### config.mk
export PLATFORM = asap7
export DESIGN_NAME = dispatch_queue
export DESIGN_NICKNAME = d
export VERILOG_FILES = /design/src/rtl/dispatch_pkg.sv /design/src/rtl/operand_resolver.sv /design/src/rtl/dispatch_queue.sv
export SDC_FILE = /design/constraint.sdc
export NUM_CORES = 1
export LEC_CHECK = 0
export BUFFER_PORTS_ARGS = -buffer_cell BUFx2_ASAP7_75t_R
export CAP_MARGIN = 20
export CORE_MARGIN = 0.5
export CORE_UTILIZATION = 56
export CORNER = BC
export DETAILED_ROUTE_END_ITERATION = 8
export PLACE_DENSITY = 0.81
export SLEW_MARGIN = 0
export SYNTH_ARGS = -nofsm -noshare
export SYNTH_HDL_FRONTEND = slang
export SYNTH_SLANG_ARGS = --single-unit
### constraint.sdc
# times in ps, capacitances in fF
create_clock -name clk -period 540 [get_ports clk]
set_clock_uncertainty 5 [all_clocks]
set_input_delay 0 -clock clk [delete_from_list [all_inputs] [get_ports clk]]
set_output_delay 0 -clock clk [all_outputs]
set_load 0.5 [all_outputs]
### src/rtl/dispatch_pkg.sv
`default_nettype none
// +----------------------------------------------------------------------------+
// | Module : dispatch_pkg                                                      |
// | Purpose: Shared constants, queue-entry type and opcode helper for the      |
// |          dispatcher and its operand resolver.                              |
// | Contents: entry field widths, opcode encodings (NOP, LB..SW load/store     |
// |           range, a few ALU ops), TAG_NONE, dq_entry_t, is_mem_op().        |
// | Revision: 1.0 - initial release                                            |
// +----------------------------------------------------------------------------+
package dispatch_pkg;

   // Field widths of a queued decoded instruction.
   localparam int DQ_OPENUM_W = 6;
   localparam int DQ_REG_W    = 5;
   localparam int DQ_DATA_W   = 32;
   localparam int DQ_ADDR_W   = 32;

   // Opcode encodings. All loads and stores sit contiguously in LB..SW.
   localparam logic [DQ_OPENUM_W-1:0] OPENUM_NOP  = 6'd0;
   localparam logic [DQ_OPENUM_W-1:0] OPENUM_LB   = 6'd11;
   localparam logic [DQ_OPENUM_W-1:0] OPENUM_SW   = 6'd18;
   localparam logic [DQ_OPENUM_W-1:0] OPENUM_ADDI = 6'd19;
   localparam logic [DQ_OPENUM_W-1:0] OPENUM_ADD  = 6'd28;

   // Tag value meaning "operand has no outstanding producer".
   localparam int TAG_NONE = 0;

   typedef struct packed {
      logic [DQ_OPENUM_W-1:0] openum;
      logic [DQ_REG_W-1:0]    rd;
      logic [DQ_REG_W-1:0]    rs1;
      logic [DQ_REG_W-1:0]    rs2;
      logic [DQ_DATA_W-1:0]   imm;
      logic [DQ_ADDR_W-1:0]   pc;
   } dq_entry_t;

   // Loads/stores go to the LSB; everything else goes to the RS.
   function automatic logic is_mem_op(input logic [DQ_OPENUM_W-1:0] op);
      return (op >= OPENUM_LB) && (op <= OPENUM_SW);
   endfunction

endpackage
`default_nettype wire

### src/rtl/operand_resolver.sv
`default_nettype none
// +----------------------------------------------------------------------------+
// | Module : operand_resolver                                                  |
// | Purpose: Resolve one source operand. Priority: regfile value when the      |
// |          regfile tag is empty; else a matching CDB broadcast (lowest       |
// |          channel wins); else a ROB entry that already holds its result;    |
// |          else the operand stays pending with value 0 and its tag kept.     |
// | Ports  : q_reg_i/v_reg_i     regfile tag/value                            |
// |          cdb_valid_i/cdb_rob_id_i/cdb_value_i  flattened broadcast bus     |
// |          rob_ready_i/v_rob_i  ROB lookup for q_reg_i                       |
// |          v_o/q_o              resolved value and remaining tag             |
// | Revision: 1.0 - initial release                                            |
// +----------------------------------------------------------------------------+
module operand_resolver
   import dispatch_pkg::*;
#(
   parameter int NUM_CDB  = 2,
   parameter int ROB_LEN  = 4,
   parameter int DATA_LEN = 32
) (
   input  logic [ROB_LEN:0]              q_reg_i,
   input  logic [DATA_LEN-1:0]           v_reg_i,
   input  logic [NUM_CDB-1:0]            cdb_valid_i,
   input  logic [NUM_CDB*(ROB_LEN+1)-1:0] cdb_rob_id_i,
   input  logic [NUM_CDB*DATA_LEN-1:0]   cdb_value_i,
   input  logic                          rob_ready_i,
   input  logic [DATA_LEN-1:0]           v_rob_i,
   output logic [DATA_LEN-1:0]           v_o,
   output logic [ROB_LEN:0]              q_o
);

   localparam int TAG_W = ROB_LEN + 1;

   logic                w_cdb_hit;
   logic [DATA_LEN-1:0] w_cdb_val;

   // Scan from the highest channel down so the lowest matching channel is
   // the last one written and therefore wins.
   always_comb begin
      w_cdb_hit = 1'b0;
      w_cdb_val = '0;
      for (int i = NUM_CDB - 1; i >= 0; i--) begin
         if (cdb_valid_i[i] && (cdb_rob_id_i[i*TAG_W +: TAG_W] == q_reg_i)) begin
            w_cdb_hit = 1'b1;
            w_cdb_val = cdb_value_i[i*DATA_LEN +: DATA_LEN];
         end
      end
   end

   always_comb begin
      v_o = '0;
      q_o = q_reg_i;
      if (q_reg_i == TAG_W'(TAG_NONE)) begin
         v_o = v_reg_i;
         q_o = '0;
      end else if (w_cdb_hit) begin
         v_o = w_cdb_val;
         q_o = '0;
      end else if (rob_ready_i) begin
         v_o = v_rob_i;
         q_o = '0;
      end
   end

endmodule
`default_nettype wire

### src/rtl/dispatch_queue.sv
`default_nettype none
// +----------------------------------------------------------------------------+
// | Module : dispatch_queue                                                    |
// | Purpose: Decoded-instruction queue feeding RS/LSB. The head is resolved    |
// |          against regfile, CDB and ROB, allocated a ROB tag, its rd is      |
// |          renamed, and it is issued with registered 1-cycle pulses.         |
// | Ports  : clk/rst/rdy/flush       control                                  |
// |          in_*                     decoder handshake and fields            |
// |          *_rob / rob_*            ROB allocation and ready lookup         |
// |          *_reg                    regfile query and rename                |
// |          cdb_*                    flattened result broadcast              |
// |          *_rs / *_lsb             station full flags and issue payload    |
// | Revision: 1.0 - initial release                                            |
// +----------------------------------------------------------------------------+
module dispatch_queue
   import dispatch_pkg::*;
#(
   parameter int IQ_DEPTH   = 4,
   parameter int NUM_CDB    = 2,
   parameter int ROB_LEN    = 4,
   parameter int DATA_LEN   = DQ_DATA_W,
   parameter int ADDR_LEN   = DQ_ADDR_W,
   parameter int REG_LEN    = DQ_REG_W,
   parameter int OPENUM_LEN = DQ_OPENUM_W
) (
   input  logic                           clk,
   input  logic                           rst,
   input  logic                           rdy,
   input  logic                           flush,
   input  logic                           in_valid,
   output logic                           in_ready,
   input  logic [OPENUM_LEN-1:0]          in_openum,
   input  logic [REG_LEN-1:0]             in_rd,
   input  logic [REG_LEN-1:0]             in_rs1,
   input  logic [REG_LEN-1:0]             in_rs2,
   input  logic [DATA_LEN-1:0]            in_imm,
   input  logic [ADDR_LEN-1:0]            in_pc,
   input  logic                           rob_full,
   input  logic [ROB_LEN:0]               rob_id_from_rob,
   output logic                           ena_to_rob,
   output logic [REG_LEN-1:0]             rd_to_rob,
   output logic [ADDR_LEN-1:0]            pc_to_rob,
   output logic [REG_LEN-1:0]             rs1_to_reg,
   output logic [REG_LEN-1:0]             rs2_to_reg,
   input  logic [DATA_LEN-1:0]            V1_from_reg,
   input  logic [DATA_LEN-1:0]            V2_from_reg,
   input  logic [ROB_LEN:0]               Q1_from_reg,
   input  logic [ROB_LEN:0]               Q2_from_reg,
   output logic [ROB_LEN:0]               Q1_to_rob,
   output logic [ROB_LEN:0]               Q2_to_rob,
   input  logic                           Q1_ready_from_rob,
   input  logic                           Q2_ready_from_rob,
   input  logic [DATA_LEN-1:0]            V1_from_rob,
   input  logic [DATA_LEN-1:0]            V2_from_rob,
   input  logic [NUM_CDB-1:0]             cdb_valid,
   input  logic [NUM_CDB*(ROB_LEN+1)-1:0] cdb_rob_id,
   input  logic [NUM_CDB*DATA_LEN-1:0]    cdb_value,
   output logic                           ena_to_reg,
   output logic [REG_LEN-1:0]             rd_to_reg,
   output logic [ROB_LEN:0]               Q_to_reg,
   input  logic                           rs_full,
   input  logic                           lsb_full,
   output logic                           ena_to_rs,
   output logic [OPENUM_LEN-1:0]          openum_to_rs,
   output logic [DATA_LEN-1:0]            V1_to_rs,
   output logic [DATA_LEN-1:0]            V2_to_rs,
   output logic [ROB_LEN:0]               Q1_to_rs,
   output logic [ROB_LEN:0]               Q2_to_rs,
   output logic [ADDR_LEN-1:0]            pc_to_rs,
   output logic [DATA_LEN-1:0]            imm_to_rs,
   output logic [ROB_LEN:0]               rob_id_to_rs,
   output logic                           ena_to_lsb,
   output logic [OPENUM_LEN-1:0]          openum_to_lsb,
   output logic [DATA_LEN-1:0]            V1_to_lsb,
   output logic [DATA_LEN-1:0]            V2_to_lsb,
   output logic [ROB_LEN:0]               Q1_to_lsb,
   output logic [ROB_LEN:0]               Q2_to_lsb,
   output logic [DATA_LEN-1:0]            imm_to_lsb,
   output logic [ROB_LEN:0]               rob_id_to_lsb
);

   localparam int PTR_W = (IQ_DEPTH > 1) ? $clog2(IQ_DEPTH) : 1;
   localparam int CNT_W = $clog2(IQ_DEPTH) + 1;
   localparam int TAG_W = ROB_LEN + 1;

   dq_entry_t        queue_q [IQ_DEPTH];
   logic [PTR_W-1:0] head_q, head_d;
   logic [PTR_W-1:0] tail_q, tail_d;
   logic [CNT_W-1:0] count_q, count_d;

   dq_entry_t           w_head;
   dq_entry_t           w_in_entry;
   logic                w_head_valid;
   logic                w_is_mem;
   logic                w_push;
   logic                w_pop;
   logic [DATA_LEN-1:0] w_v1, w_v2;
   logic [TAG_W-1:0]    w_q1, w_q2;

   assign w_head       = queue_q[head_q];
   assign w_head_valid = (count_q != '0);
   assign w_is_mem     = is_mem_op(w_head.openum);
   assign in_ready     = (count_q != CNT_W'(IQ_DEPTH));

   // A NOP completes the handshake but is never stored.
   assign w_push = in_valid & in_ready & rdy & ~flush
                 & (in_openum != OPENUM_LEN'(OPENUM_NOP));

   // Flush also blocks dispatch, so flush wins over an eligible head.
   assign w_pop = w_head_valid & ~rob_full & rdy & ~flush
                & (w_is_mem ? ~lsb_full : ~rs_full);

   assign w_in_entry.openum = in_openum;
   assign w_in_entry.rd     = in_rd;
   assign w_in_entry.rs1    = in_rs1;
   assign w_in_entry.rs2    = in_rs2;
   assign w_in_entry.imm    = in_imm;
   assign w_in_entry.pc     = in_pc;

   // Regfile and ROB lookups are combinational from the current head.
   assign rs1_to_reg = w_head.rs1;
   assign rs2_to_reg = w_head.rs2;
   assign Q1_to_rob  = Q1_from_reg;
   assign Q2_to_rob  = Q2_from_reg;

   operand_resolver #(
      .NUM_CDB  (NUM_CDB),
      .ROB_LEN  (ROB_LEN),
      .DATA_LEN (DATA_LEN)
   ) u_res_rs1 (
      .q_reg_i      (Q1_from_reg),
      .v_reg_i      (V1_from_reg),
      .cdb_valid_i  (cdb_valid),
      .cdb_rob_id_i (cdb_rob_id),
      .cdb_value_i  (cdb_value),
      .rob_ready_i  (Q1_ready_from_rob),
      .v_rob_i      (V1_from_rob),
      .v_o          (w_v1),
      .q_o          (w_q1)
   );

   operand_resolver #(
      .NUM_CDB  (NUM_CDB),
      .ROB_LEN  (ROB_LEN),
      .DATA_LEN (DATA_LEN)
   ) u_res_rs2 (
      .q_reg_i      (Q2_from_reg),
      .v_reg_i      (V2_from_reg),
      .cdb_valid_i  (cdb_valid),
      .cdb_rob_id_i (cdb_rob_id),
      .cdb_value_i  (cdb_value),
      .rob_ready_i  (Q2_ready_from_rob),
      .v_rob_i      (V2_from_rob),
      .v_o          (w_v2),
      .q_o          (w_q2)
   );

   // Pointer/count next state. rdy=0 freezes everything, flush included.
   always_comb begin
      head_d  = head_q;
      tail_d  = tail_q;
      count_d = count_q;
      if (rdy && flush) begin
         head_d  = '0;
         tail_d  = '0;
         count_d = '0;
      end else begin
         if (w_push) tail_d = tail_q + PTR_W'(1);
         if (w_pop)  head_d = head_q + PTR_W'(1);
         count_d = count_q + CNT_W'(w_push) - CNT_W'(w_pop);
      end
   end

   always_ff @(posedge clk) begin
      if (rst) begin
         head_q  <= '0;
         tail_q  <= '0;
         count_q <= '0;
      end else begin
         head_q  <= head_d;
         tail_q  <= tail_d;
         count_q <= count_d;
      end
   end

   // Entry storage needs no reset: validity is tracked by count_q.
   always_ff @(posedge clk) begin
      if (w_push) queue_q[tail_q] <= w_in_entry;
   end

   // Issue registers. Enables default low every enabled or frozen edge, so a
   // pulse never repeats; payload holds its last value between dispatches.
   always_ff @(posedge clk) begin
      if (rst) begin
         ena_to_rob    <= 1'b0;
         rd_to_rob     <= '0;
         pc_to_rob     <= '0;
         ena_to_reg    <= 1'b0;
         rd_to_reg     <= '0;
         Q_to_reg      <= '0;
         ena_to_rs     <= 1'b0;
         openum_to_rs  <= '0;
         V1_to_rs      <= '0;
         V2_to_rs      <= '0;
         Q1_to_rs      <= '0;
         Q2_to_rs      <= '0;
         pc_to_rs      <= '0;
         imm_to_rs     <= '0;
         rob_id_to_rs  <= '0;
         ena_to_lsb    <= 1'b0;
         openum_to_lsb <= '0;
         V1_to_lsb     <= '0;
         V2_to_lsb     <= '0;
         Q1_to_lsb     <= '0;
         Q2_to_lsb     <= '0;
         imm_to_lsb    <= '0;
         rob_id_to_lsb <= '0;
      end else begin
         ena_to_rob <= 1'b0;
         ena_to_reg <= 1'b0;
         ena_to_rs  <= 1'b0;
         ena_to_lsb <= 1'b0;
         if (w_pop) begin
            ena_to_rob <= 1'b1;
            rd_to_rob  <= w_head.rd;
            pc_to_rob  <= w_head.pc;
            // x0 is never renamed.
            if (w_head.rd != '0) begin
               ena_to_reg <= 1'b1;
               rd_to_reg  <= w_head.rd;
               Q_to_reg   <= rob_id_from_rob;
            end
            if (w_is_mem) begin
               ena_to_lsb    <= 1'b1;
               openum_to_lsb <= w_head.openum;
               V1_to_lsb     <= w_v1;
               V2_to_lsb     <= w_v2;
               Q1_to_lsb     <= w_q1;
               Q2_to_lsb     <= w_q2;
               imm_to_lsb    <= w_head.imm;
               rob_id_to_lsb <= rob_id_from_rob;
            end else begin
               ena_to_rs    <= 1'b1;
               openum_to_rs <= w_head.openum;
               V1_to_rs     <= w_v1;
               V2_to_rs     <= w_v2;
               Q1_to_rs     <= w_q1;
               Q2_to_rs     <= w_q2;
               pc_to_rs     <= w_head.pc;
               imm_to_rs    <= w_head.imm;
               rob_id_to_rs <= rob_id_from_rob;
            end
         end
      end
   end

endmodule
`default_nettype wire
* After elaboration in Yosys (flattened, before gate mapping) *
Memory sizes are Yosys's and may differ from the RTL's. A register that Yosys moved wholly into a read port is not among the register bits.
Index checks and enable logic that the tools add are counted.

cells by class
  equality and inequality tests = 5
  mux-type cells = 29
  order comparisons = 2
  reductions and logical operators = 16
  add/sub/neg operators = 4
  bitwise operators = 14

operators by type and width
  operator                                                            number
  2-to-1 mux 32 bit                                                   10
  2-to-1 mux 5 bit                                                    6
  equality test 5 bit                                                 4
  2-to-1 mux 1 bit                                                    11
  zero test 5 bit                                                     2
  AND 1 bit                                                           8
  greater-or-equal comparator 6 x 4 -> 1 bit (second input constant)  1
  less-or-equal comparator 6 x 5 -> 1 bit (second input constant)     1
  logical AND 1 bit                                                   6
  inverter 1 bit                                                      6
  AND reduction 2 bit                                                 3
  nonzero test 6 bit                                                  1
  nonzero test 5 bit                                                  1
  adder 2 x 1 -> 2 bit (second input constant)                        2
  2-to-1 mux 2 bit                                                    2
  OR reduction 2 bit                                                  2
  adder 3 x 1 -> 3 bit                                                1
  != test 3 bit (second input constant)                               1
  nonzero test 3 bit                                                  1
  subtractor 3 x 1 -> 3 bit                                           1

storage, ports and cells
  memories kept = 1
  logic and storage cells = 97
  input port bits = 314
  bits in registers = 324
  output and inout port bits = 338
  bits in writable memories = 340

memories
  memory   words  bits a word  read ports  clocked after Yosys merged registers in  wr ports  RTL line              source
  queue_q  4      85           1           1                                        1         dispatch_queue.sv:86  dq_entry_t queue_q [IQ_DEPTH];

* Longest topological paths before layout *
Gate-level depths: netlist of run 1.

  depth after elaboration = 7
  gate-level depth with buffers = 15
  gate-level depth less buffers = 11

* Cells and area by module *
From an unflattened synthesis of run 1, not the netlist that was laid out.

second synthesis, totals
  cell total of the unflattened synthesis = 3535
  area total of the unflattened synthesis = 444.471 µm²

by module, submodules not included
  module            sequential area each (µm²)  cells an instance  instances  area an instance (µm²)
  dispatch_queue    194.206                     3113               1          402.743
  operand_resolver  0.000                       211                2          20.864

* Worst setup path after synthesis of run 1 *
Ideal clock, no wire load.

  kind = reg-to-reg
  from = reg with a tool-made name
  to = reg count_q[2]
  slack = 198.7 ps
  path buffers = 4
  arrival time = 321.3 ps
  data required time = 520.0 ps
  cell stages (with the launch flop) = 15
  clock period less this slack = 341.3 ps
  library setup time = 15.0 ps
  path through = DFFHQNx1 -> BUFx6f -> BUFx12f -> OA211x2 -> OA221x2 -> OA211x2 -> BUFx6f -> OR3x2 -> BUFx2 -> AO21x1 -> AOI21x1 -> FAx1 -> XNOR2x2 -> XNOR2x2 -> AND2x2

RTL lines
  what                    RTL line               source
  end signal: assignment  dispatch_queue.sv:182  count_q <= count_d;
  end: declaration        dispatch_queue.sv:89   logic [CNT_W-1:0] count_q, count_d;

==> results of run 1 <==
cells by family (layout without fill, tap and decap cells):
| group | Yosys count | after routing | share of synthesized area |
|---|---|---|---|
| compound gates | 1156 | 1156 | 0.2699 |
| simple gates | 1006 | 1006 | 0.1992 |
| buf+inv | 713 | 2304 | 0.09144 |
| flops | 666 | 666 | 0.4312 |
| xor+xnor | 22 | 22 | 0.007833 |
| fa+ha+maj | 1 | 1 | 0.0004532 |
through the flow:
step / hold WS, ps / util
6_report: 1.440 / 0.7383
5_1_grt: 0.4981 / 0.7383
4_1_cts: -39.23 / 0.7101
3_5_place_dp: 14.43 / 0.6120
3_3_place_gp: 14.33 / 0.6120
2_1_floorplan: -1.420 / -
cell type report:
| type | instances | area share |
|---|---|---|
| Timing Repair Buffer | 1844 | 0.2319 |
| Sequential cell | 666 | 0.3311 |
| Multi-Input combinational cell | 2185 | 0.3674 |
| Clock buffer | 54 | 0.02431 |
| Inverter | 397 | 0.02975 |
| Tap cell | 261 | 0.01297 |
| Clock inverter | 9 | 0.002585 |
routing by layer:
layer / vias up / wire [um]
M1: 14990 / -
M2: 21130 / 4045
M3: 4072 / 6890
M4: 770 / 1916
M5: 20 / 909
M6: 18 / 10
M7: - / 65
power groups by stage:
stage          sequential [mW]  combinational, mW  clock (mW)
2_1_floorplan             2.26              0.596           0
3_3_place_gp              2.27              0.718           0
3_5_place_dp              2.27              0.723           0
4_1_cts                   2.21              0.885        1.44
5_1_grt                   2.21              0.988        1.49
6_report                  2.21              0.962        1.44
worst max-delay path by stage:
stage,to,slack (ps),cells past startpoint
floorplan,count_q[2],199,14
global placement,rd_to_reg[3],88,10
detailed placement,rd_to_reg[3],88,10
CTS,rd_to_rob[3],88,10
global route,V1_to_lsb[3],16,10
finish,V1_to_lsb[3],17,10
worst reg2reg max path, stage by stage (launching register included):
cell and delay (ps):
DFFHQNx2 78, INVx2 70, OA211x2 61, OA221x2 24, OA211x2 38, OA21x2 27, BUFx6f 23, NAND2x1 135
BUFx2 20, OA211x2 19, BUFx2 15
synth_stat cells, types with 19 or more instances:
library cell and n:
DFFHQNx1 666, OAI21x1 54, AND2x2 82, NOR2x1 409, OR3x1 41, OA21x2 99
BUFx3 19, AO21x1 550, AND3x1 49, BUFx2 292, OA211x2 296, OAI22x1 64
NAND2x1 178, AND4x1 61, AO22x1 62, OR2x2 170, INVx1 394
repair_timing:
item / in CTS / in global routing
setup buffers: 0 / 0
endpoints found under the hold margin: 513 / 112
hold buffers: 853 / 303
cells in the final DEF (no fill, tap or decap), types with 4 or more instances in the layout:
cell	instances
AND2x2	82
AND3x4	4
NAND2x1	178
AO22x2	5
AOI211x1	5
INVx3	4
BUFx16f	32
OAI22x1	64
DFFHQNx1	664
AO211x2	5
AO21x1	550
XOR2x2	9
OR3x1	41
AO22x1	62
BUFx8	5
AND4x1	61
AND3x1	45
OAI21x1	54
OR4x1	6
BUFx6f	14
BUFx3	22
OA21x2	99
BUFx2	1809
NOR2x1	409
AO32x1	4
OR2x2	170
OA211x2	296
XNOR2x2	13
INVx1	393
BUFx4f	9
BUFx12	4
==> qor.csv, run 1 <==
metric,value,unit
synthTopCellsByArea,"DFFHQNx1 (43%), AO21x1 (11%), NOR2x1 (7.9%)",
final_area,586.6,sq um
diodes,0,
seq_area,194.2,sq um
track_usage,0.1731,
rsz0062_at_grt,no,
ant_nets,0,
synth_area_per_cell,0.1264,sq um
finalWorstSetupSlack,17.49,ps
cts_buffers,35,
use_m3,0.3686,
hold_path_startpoint,V1_from_reg[21],
synth_area,450.4,sq um
worstMarginPinSlew,441.3,ps
initial_core_util,0.5669,
async_reset_ff_frac,0,
worstSetupPathType,reg -> reg,
numPortBuffers,651,
slowest_stage,DFFHQNx2,
first_global_vias,34980,
cts_resized,0,
fp.dieArea,862.0,sq um
outcome,finished with violations,
dr.pass1.iters,5,
io_pins,652,
dpl_cell_area,486.2,sq um
num_vias,41000,
grtUsagem4,0.04663,
dp.cells,4196,
r2r.worst_path.cells,10,
hold_depth,7,
path_buf_inv,4,
cpMostUsedCell,OA211x2,
yosys.area.top_type,DFFHQNx1,
dpl_worst_slack,88.14,ps
fin_tns_setup,0,ps
root_buffer,BUFx8,
grt_pass1_wl,19.00,mm
synth-seq-cells,666,
largest_reg_flops,340,
coreArea,794.6,sq um
syn_nets,3879,
top_usage_layer,M3,
p_int,3.417,mW
p_leak,394.2,nW
first_iter_violations,1132,
cp-end-kind,flip-flop,
hold_viol_final,0,
p_seq_frac,0.479,
drive_gt1_frac,0.5048,
r2r_end,V1_to_lsb[3],
synth.top_cell.area_share,0.4312,
drc_errors,0,
ys_warn_count,1,
hold_class,in -> reg,
fin_total_pwr,4.616,mW
cts_tree,built,
nFillCells,3278,
nNetsFinal,5444,
slew_viol_final,141,
hold_end,V1_to_lsb[21],
syn_inst,3564,
instances_no_fill,5416,
required,598,ps
cp.arrival,581,ps
p_sw,1.199,mW
wl_per_cell,2.555,um
cts_sinks,666,
power_density,7870,nW/um^2
finalCriticalPeriod,522.5,ps
routed_wl,13.84,mm
crit_family,compound AO/OA/AOI/OAI gates,
worst-path-max-fanout,101,
die_w,29.36,um
multi_input_area,215.5,sq um
grt_overflow,0,
violations,max-slew violations,
gp_congestion,0.6823,
cpPeakStageDelay,78,ps
power_frac_comb,0.208,
die_y,29.36,um
clkLatencyLatePin,73,ps
fp-row-count,104,
ys.flop_type,DFFHQNx1,
syn_to_final_growth,30.23,%
grt_max_degree,142,
fmax,1914,MHz
clock_path_buffers,3,
max_cap_viol_count,0,
setup_viol,0,
pwr-share-clk,0.313,
switching_share,0.2598,
clk_pin_slew_worst_paths,20,ps
regMostFlops,queue_q,
route.detailed.vias_per_inst,7.571,
regToRegSetupSlack,17,ps
irDropWorstVdd,4054,uV
yosysUniqueCellTypes,43,
relSlewSlack,-0.3792,
fin_crit_sh,0.9676,
h-tree-depth,2,
dpl.hpwl,8.140,mm
critical_path.startpoint_type,flip-flop,
grt_use_m2,0.3584,
path_cells,INVx2 > OA211x2 > OA221x2 > OA211x2 > OA21x2 > BUFx6f > NAND2x1 > BUFx2 > OA211x2 > BUFx2,
yosysSeqAreaShare,0.4312,
(Power assumes the default switching activity.)
==> run 2, diff against run 1 <==
--- a/config.mk
+++ b/config.mk
@@ -8,10 +8,9 @@
 export BUFFER_PORTS_ARGS = -buffer_cell BUFx2_ASAP7_75t_R
 export CAP_MARGIN = 20
 export CORE_MARGIN = 0.5
-export CORE_UTILIZATION = 56
+export CORE_UTILIZATION = 35
 export CORNER = BC
 export DETAILED_ROUTE_END_ITERATION = 8
-export PLACE_DENSITY = 0.81
 export SLEW_MARGIN = 0
 export SYNTH_ARGS = -nofsm -noshare
 export SYNTH_HDL_FRONTEND = slang
==> qor.csv, run 2 (same netlist as run 1, synthesis figures left out) <==
metric,value,unit
outcome,"finished, final reports clean",
gp_congestion,0.5936,
hold_class,in -> reg,
grt_overflow,0,
irDropWorstVdd,3503,uV
final_common_cell,BUFx2,
die_y,36.87,um
cts_tree,built,
cts_hold_buf,872,
relSlewSlack,0.06707,
numPortBuffers,651,
critical_path.startpoint_type,flip-flop,
crit_family,simple AND/OR/NAND/NOR gates,
rsz0062_at_grt,no,
syn_to_final_growth,34.64,%
h-tree-depth,2,
finalCriticalPeriod,501.6,ps
p_leak,408.1,nW
cts_resized,0,
multi_input_area,215.5,sq um
fin_crit_sh,0.9288,
cts_buffers,37,
required,598,ps
nNetsFinal,5689,
root_buffer,BUFx8,
first_global_vias,33500,
path_cells,INVx3 > AO211x2 > AO22x1 > AND5x2 > NOR3x2 > BUFx6f > NAND2x1 > OA211x2,
largest_reg_flops,340,
grt_max_degree,97,
seq_area,194.2,sq um
clk_pin_slew_worst_paths,14,ps
worst-path-max-fanout,81,
nFillCells,6571,
slowest_stage,DFFHQNx3,
drive_gt1_frac,0.5277,
clkLatencyLatePin,77,ps
wl_per_cell,2.413,um
worstSetupPathType,reg -> reg,
grt_pass1_wl,19.46,mm
final_cell_mix,"BUFx2 (2053), DFFHQNx1 (664), AO21x1 (549)",
cp-end-kind,flip-flop,
regMostFlops,queue_q,
instances_no_fill,5734,
fin_tns_setup,0,ps
worstMarginPinSlew,298.5,ps
first_iter_violations,927,
dpl.hpwl,8.793,mm
routed_wl,13.84,mm
fp.dieArea,1360,sq um
num_vias,40050,
fp-row-count,132,
slew_viol_final,0,
clock_path_buffers,3,
max_cap_viol_count,0,
drc_errors,0,
cts_setup_buffers,0,
cpPeakStageDelay,81,ps
diodes,0,
die_w,36.87,um
hold_viol_final,0,
fmax,1994,MHz
dp.cells,4272,
setup_viol,0,
ant_nets,0,
cts_sinks,666,
route.detailed.vias_per_inst,6.985,
coreArea,1276,sq um
cp.arrival,559,ps
initial_core_util,0.3530,
path_buf_inv,2,
io_pins,652,
dr.pass1.iters,4,
track_usage,0.1145,
power_density,7710,nW/um^2
[run 2: cell types whose count changed in the layout (fill, tap and decap cells not counted), sizes merged]
cell | previous run | this run
BUF | 1898 | 2143
INV | 404 | 407
[run 2: cell type report]
cell class	count	area share
inverters	397	0.02878
repair buffers	2087	0.2530
clock buffers	56	0.02380
multi-input cells	2185	0.3554
clock inverters	12	0.002765
flip-flops and latches	666	0.3203
well taps	331	0.01592
[run 2: stage by stage]
| stage | setup WS, ps | total power, mW | hold slack, ps | util | cell area, sq um |
|---|---|---|---|---|---|
| floorplan | 198.7 | 2.858 | -1.420 | - | 450.4 |
| global placement | 86.48 | 2.998 | 14.64 | 0.3830 | 488.7 |
| detailed placement | 82.51 | 2.999 | 14.67 | 0.3830 | 488.7 |
| CTS | 73.34 | 4.601 | -52.49 | 0.4454 | 568.4 |
| global route | 35.16 | 4.788 | -0.4501 | 0.4753 | 606.4 |
| finish | 38.43 | 4.676 | 4.632 | 0.4753 | 606.4 |
[run 2: worst paths after layout]
| check | startpoint | end | slack (ps) | depth (start not counted) |
|---|---|---|---|---|
| max | flip-flop | pc_to_rs[28] | 38 | 8 |
| min | rst | openum_to_lsb[3] | 5 | 5 |
| max reg2reg | flip-flop | pc_to_rs[28] | 38 | 8 |
| min reg2reg | pc_to_rob[20] | pc_to_rob[20] | 31 | 1 |
[run 2: layer usage]
metal,wire (um),global-route usage,up-vias
M1,-,-,15480
M2,5138,0.2642,21280
M3,6615,0.2336,2804
M4,1615,0.03482,483
M5,466,0.02488,4
M6,1,0,0
M7,0,0,-
[run 2: report_power, final]
| group | switching, mW | internal (mW) |
|---|---|---|
| combinational | 0.391 | 0.604 |
| clock | 0.709 | 0.767 |
| sequential | 0.110 | 2.10 |
[run 2: worst register-to-register path, delay by kind of cell (launching register included)]
| family | cells | stage delay (ps) |
|---|---|---|
| flip-flops | 1 | 81 |
| AND/OR/NAND/NOR | 3 | 203 |
| buffers and inverters | 2 | 103 |
| AO/OA/AOI/OAI | 3 | 97 |
==> run 3, diff against run 2 <==
--- a/config.mk
+++ b/config.mk
@@ -5,12 +5,14 @@
 export SDC_FILE = /design/constraint.sdc
 export NUM_CORES = 1
 export LEC_CHECK = 0
+export ABC_AREA = 1
 export BUFFER_PORTS_ARGS = -buffer_cell BUFx2_ASAP7_75t_R
 export CAP_MARGIN = 20
 export CORE_MARGIN = 0.5
 export CORE_UTILIZATION = 35
 export CORNER = BC
 export DETAILED_ROUTE_END_ITERATION = 8
+export PLACE_DENSITY = 0.63
 export SLEW_MARGIN = 0
 export SYNTH_ARGS = -nofsm -noshare
 export SYNTH_HDL_FRONTEND = slang
==> qor.csv, run 3 <==
metric,value,unit
hold_path_startpoint,V1_from_rob[18],
fp-row-count,133,
relSlewSlack,0.3522,
die_y,37.08,um
cts_sinks,666,
grt_max_degree,82,
cts_hold_buf,891,
dpl.hpwl,9.348,mm
grt_overflow,0,
power_density,7185,nW/um^2
clkLatencyLatePin,75,ps
async_reset_ff_frac,0,
required,600,ps
ant_nets,0,
syn_nets,3904,
yosysMostFrequentCell,DFFHQNx1,
drc_errors,0,
yosysUniqueCellTypes,34,
wl_m4,1.485,mm
io_pins,652,
p_leak,429.8,nW
instances_no_fill,5990,
setup_viol,0,
num_vias,40370,
path_buf_inv,4,
r2r.worst_path.cells,14,
hold_class,in -> reg,
initial_core_util,0.3522,
regToRegSetupSlack,99,ps
path_cells,INVx6 > NOR2x1 > NOR2x1 > NOR2x1 > AOI21x1 > NAND2x1 > AOI21x1 > NAND2x2 > BUFx2 > NAND2x2 > BUFx2 > NOR2x2 > INVx3 > OAI22x1,
final_util,0.4867,
crit_family,buffers and inverters,
route.detailed.vias_per_inst,6.740,
finalWorstSetupSlack,99.11,ps
final_cell_mix,"BUFx2 (2218), DFFHQNx1 (664), OA21x2 (603)",
cp.arrival,501,ps
gp_congestion,0.6177,
fin_crit_sh,0.8165,
hold_end,V1_to_lsb[18],
outcome,"finished, final reports clean",
syn_inst,3589,
hold_depth,9,
slew_viol_final,0,
hold_viol_final,0,
worstSetupPathType,reg -> reg,
synth-seq-cells,666,
track_usage,0.1133,
cpPeakStageDelay,73,ps
first_global_vias,33600,
clk_pin_slew_worst_paths,14,ps
ys_warn_count,1,
ys.flop_type,DFFHQNx1,
dr.pass1.iters,4,
slowest_stage,DFFHQNx3,
die_w,37.08,um
coreArea,1293,sq um
final_common_cell,BUFx2,
dpl_worst_slack,107.7,ps
syn_to_final_growth,38.19,%
diodes,0,
cts_setup_buffers,0,
max_cap_viol_count,0,
fp.dieArea,1375,sq um
wl_m2,5.123,mm
regMostFlops,queue_q,
clock_path_buffers,3,
drive_gt1_frac,0.5342,
first_iter_violations,517,
numPortBuffers,651,
finalCriticalPeriod,440.9,ps
worst-path-max-fanout,41,
fin_tns_setup,0,ps
critical_path.startpoint_type,flip-flop,
worstMarginPinSlew,207.3,ps
cts_resized,0,
wl_per_cell,2.387,um
cts_buffers,37,
synthTopCellsByArea,"DFFHQNx1 (43%), OA21x2 (14%), NAND2x1 (11%)",
rsz0062_at_grt,no,
root_buffer,BUFx8,
yosys-top-cells-count,"DFFHQNx1 (666), OA21x2 (603), NAND2x1 (596)",
yosys.area.top_type,DFFHQNx1,
cpMostUsedCell,NOR2x1,
irDropWorstVdd,2863,uV
cts_tree,built,
synth_area_per_cell,0.1269,sq um
grt_pass1_wl,19.61,mm
r2r_end,pc_to_rob[0],
route.m3.wl,7.022,mm
synth.top_cell.area_share,0.4263,
routed_wl,14.30,mm
nNetsFinal,5944,
dp.cells,4359,
fmax,2268,MHz
yosysSeqAreaShare,0.4263,
h-tree-depth,2,
largest_reg_flops,340,
synth_area,455.6,sq um
cp-end-kind,flip-flop,
-- run 3: changes by cell type after synthesis, moves of 168 or more --
cell | previous run | this run
OA21x2 | 99 | 603
NOR2x1 | 409 | 176
OA211x2 | 296 | 0
AO21x1 | 550 | 307
OR2x2 | 170 | 2
NAND2x1 | 178 | 596
-- run 3: power by group --
group,total (mW),internal (mW),switching (mW)
registers,2.10,2.03,0.0759
logic,0.895,0.521,0.374
clock network,1.52,0.822,0.702
total,4.52,3.37,1.15
-- run 3: worst max-delay path by stage --
stage | slack, ps | end | depth (start not counted)
final | 99 | pc_to_rob[0] | 14
after global placement | 112 | V2_to_lsb[29] | 13
after global routing | 79 | V2_to_lsb[29] | 16
after detailed placement | 108 | V2_to_lsb[29] | 13
after CTS | 107 | V2_to_lsb[17] | 16
after floorplan | 232 | count_q[2] | 16
-- run 3: cell type report --
cell class / count / area [sq um]
Sequential cell: 666 / 194.2
Timing Repair Buffer: 2278 / 168.5
Inverter: 443 / 19.58
Tap cell: 333 / 9.710
Clock buffer: 58 / 15.56
Multi-Input combinational cell: 2203 / 221.0
Fill cell: 6490 / 663.9
Clock inverter: 9 / 0.9477
-- run 3: per-layer routing --
metal	track usage	part of all wire
M2	0.2495	0.36
M3	0.2332	0.49
M4	0.03665	0.10
M5	0.03250	0.047
M6	0	0
M7	0	0
-- run 3: worst min-delay path: cells and delay by family --
| family | cells | cell delay, ps |
|---|---|---|
| simple gates | 2 | 16 |
| buf+inv | 5 | 64 |
| compound gates | 2 | 15 |
-- run 3: per-stage QoR --
stage	instance area, sq um	hold WS (ps)	power, mW
final	629.6	1.140	4.524
after global routing	629.6	-0.4846	4.622
after CTS	580.2	-57.03	4.419
after detailed placement	498.8	15.98	2.781
after global placement	498.8	16.13	2.780
after floorplan	455.6	-2.231	2.638
-- run 3: cell families (layout without fill, tap and decap cells) --
kind of cell               Yosys count  count (layout)  synth area share
and+or+nand+nor                    824             824            0.1599
adders and majority gates            1               1         0.0004481
xor gates and xnor gates            22              22          0.007745
DFF                                666             666            0.4263
buffers and inverters              720            2788           0.08968
AOI/OAI and AO/OA                 1356            1356            0.3160
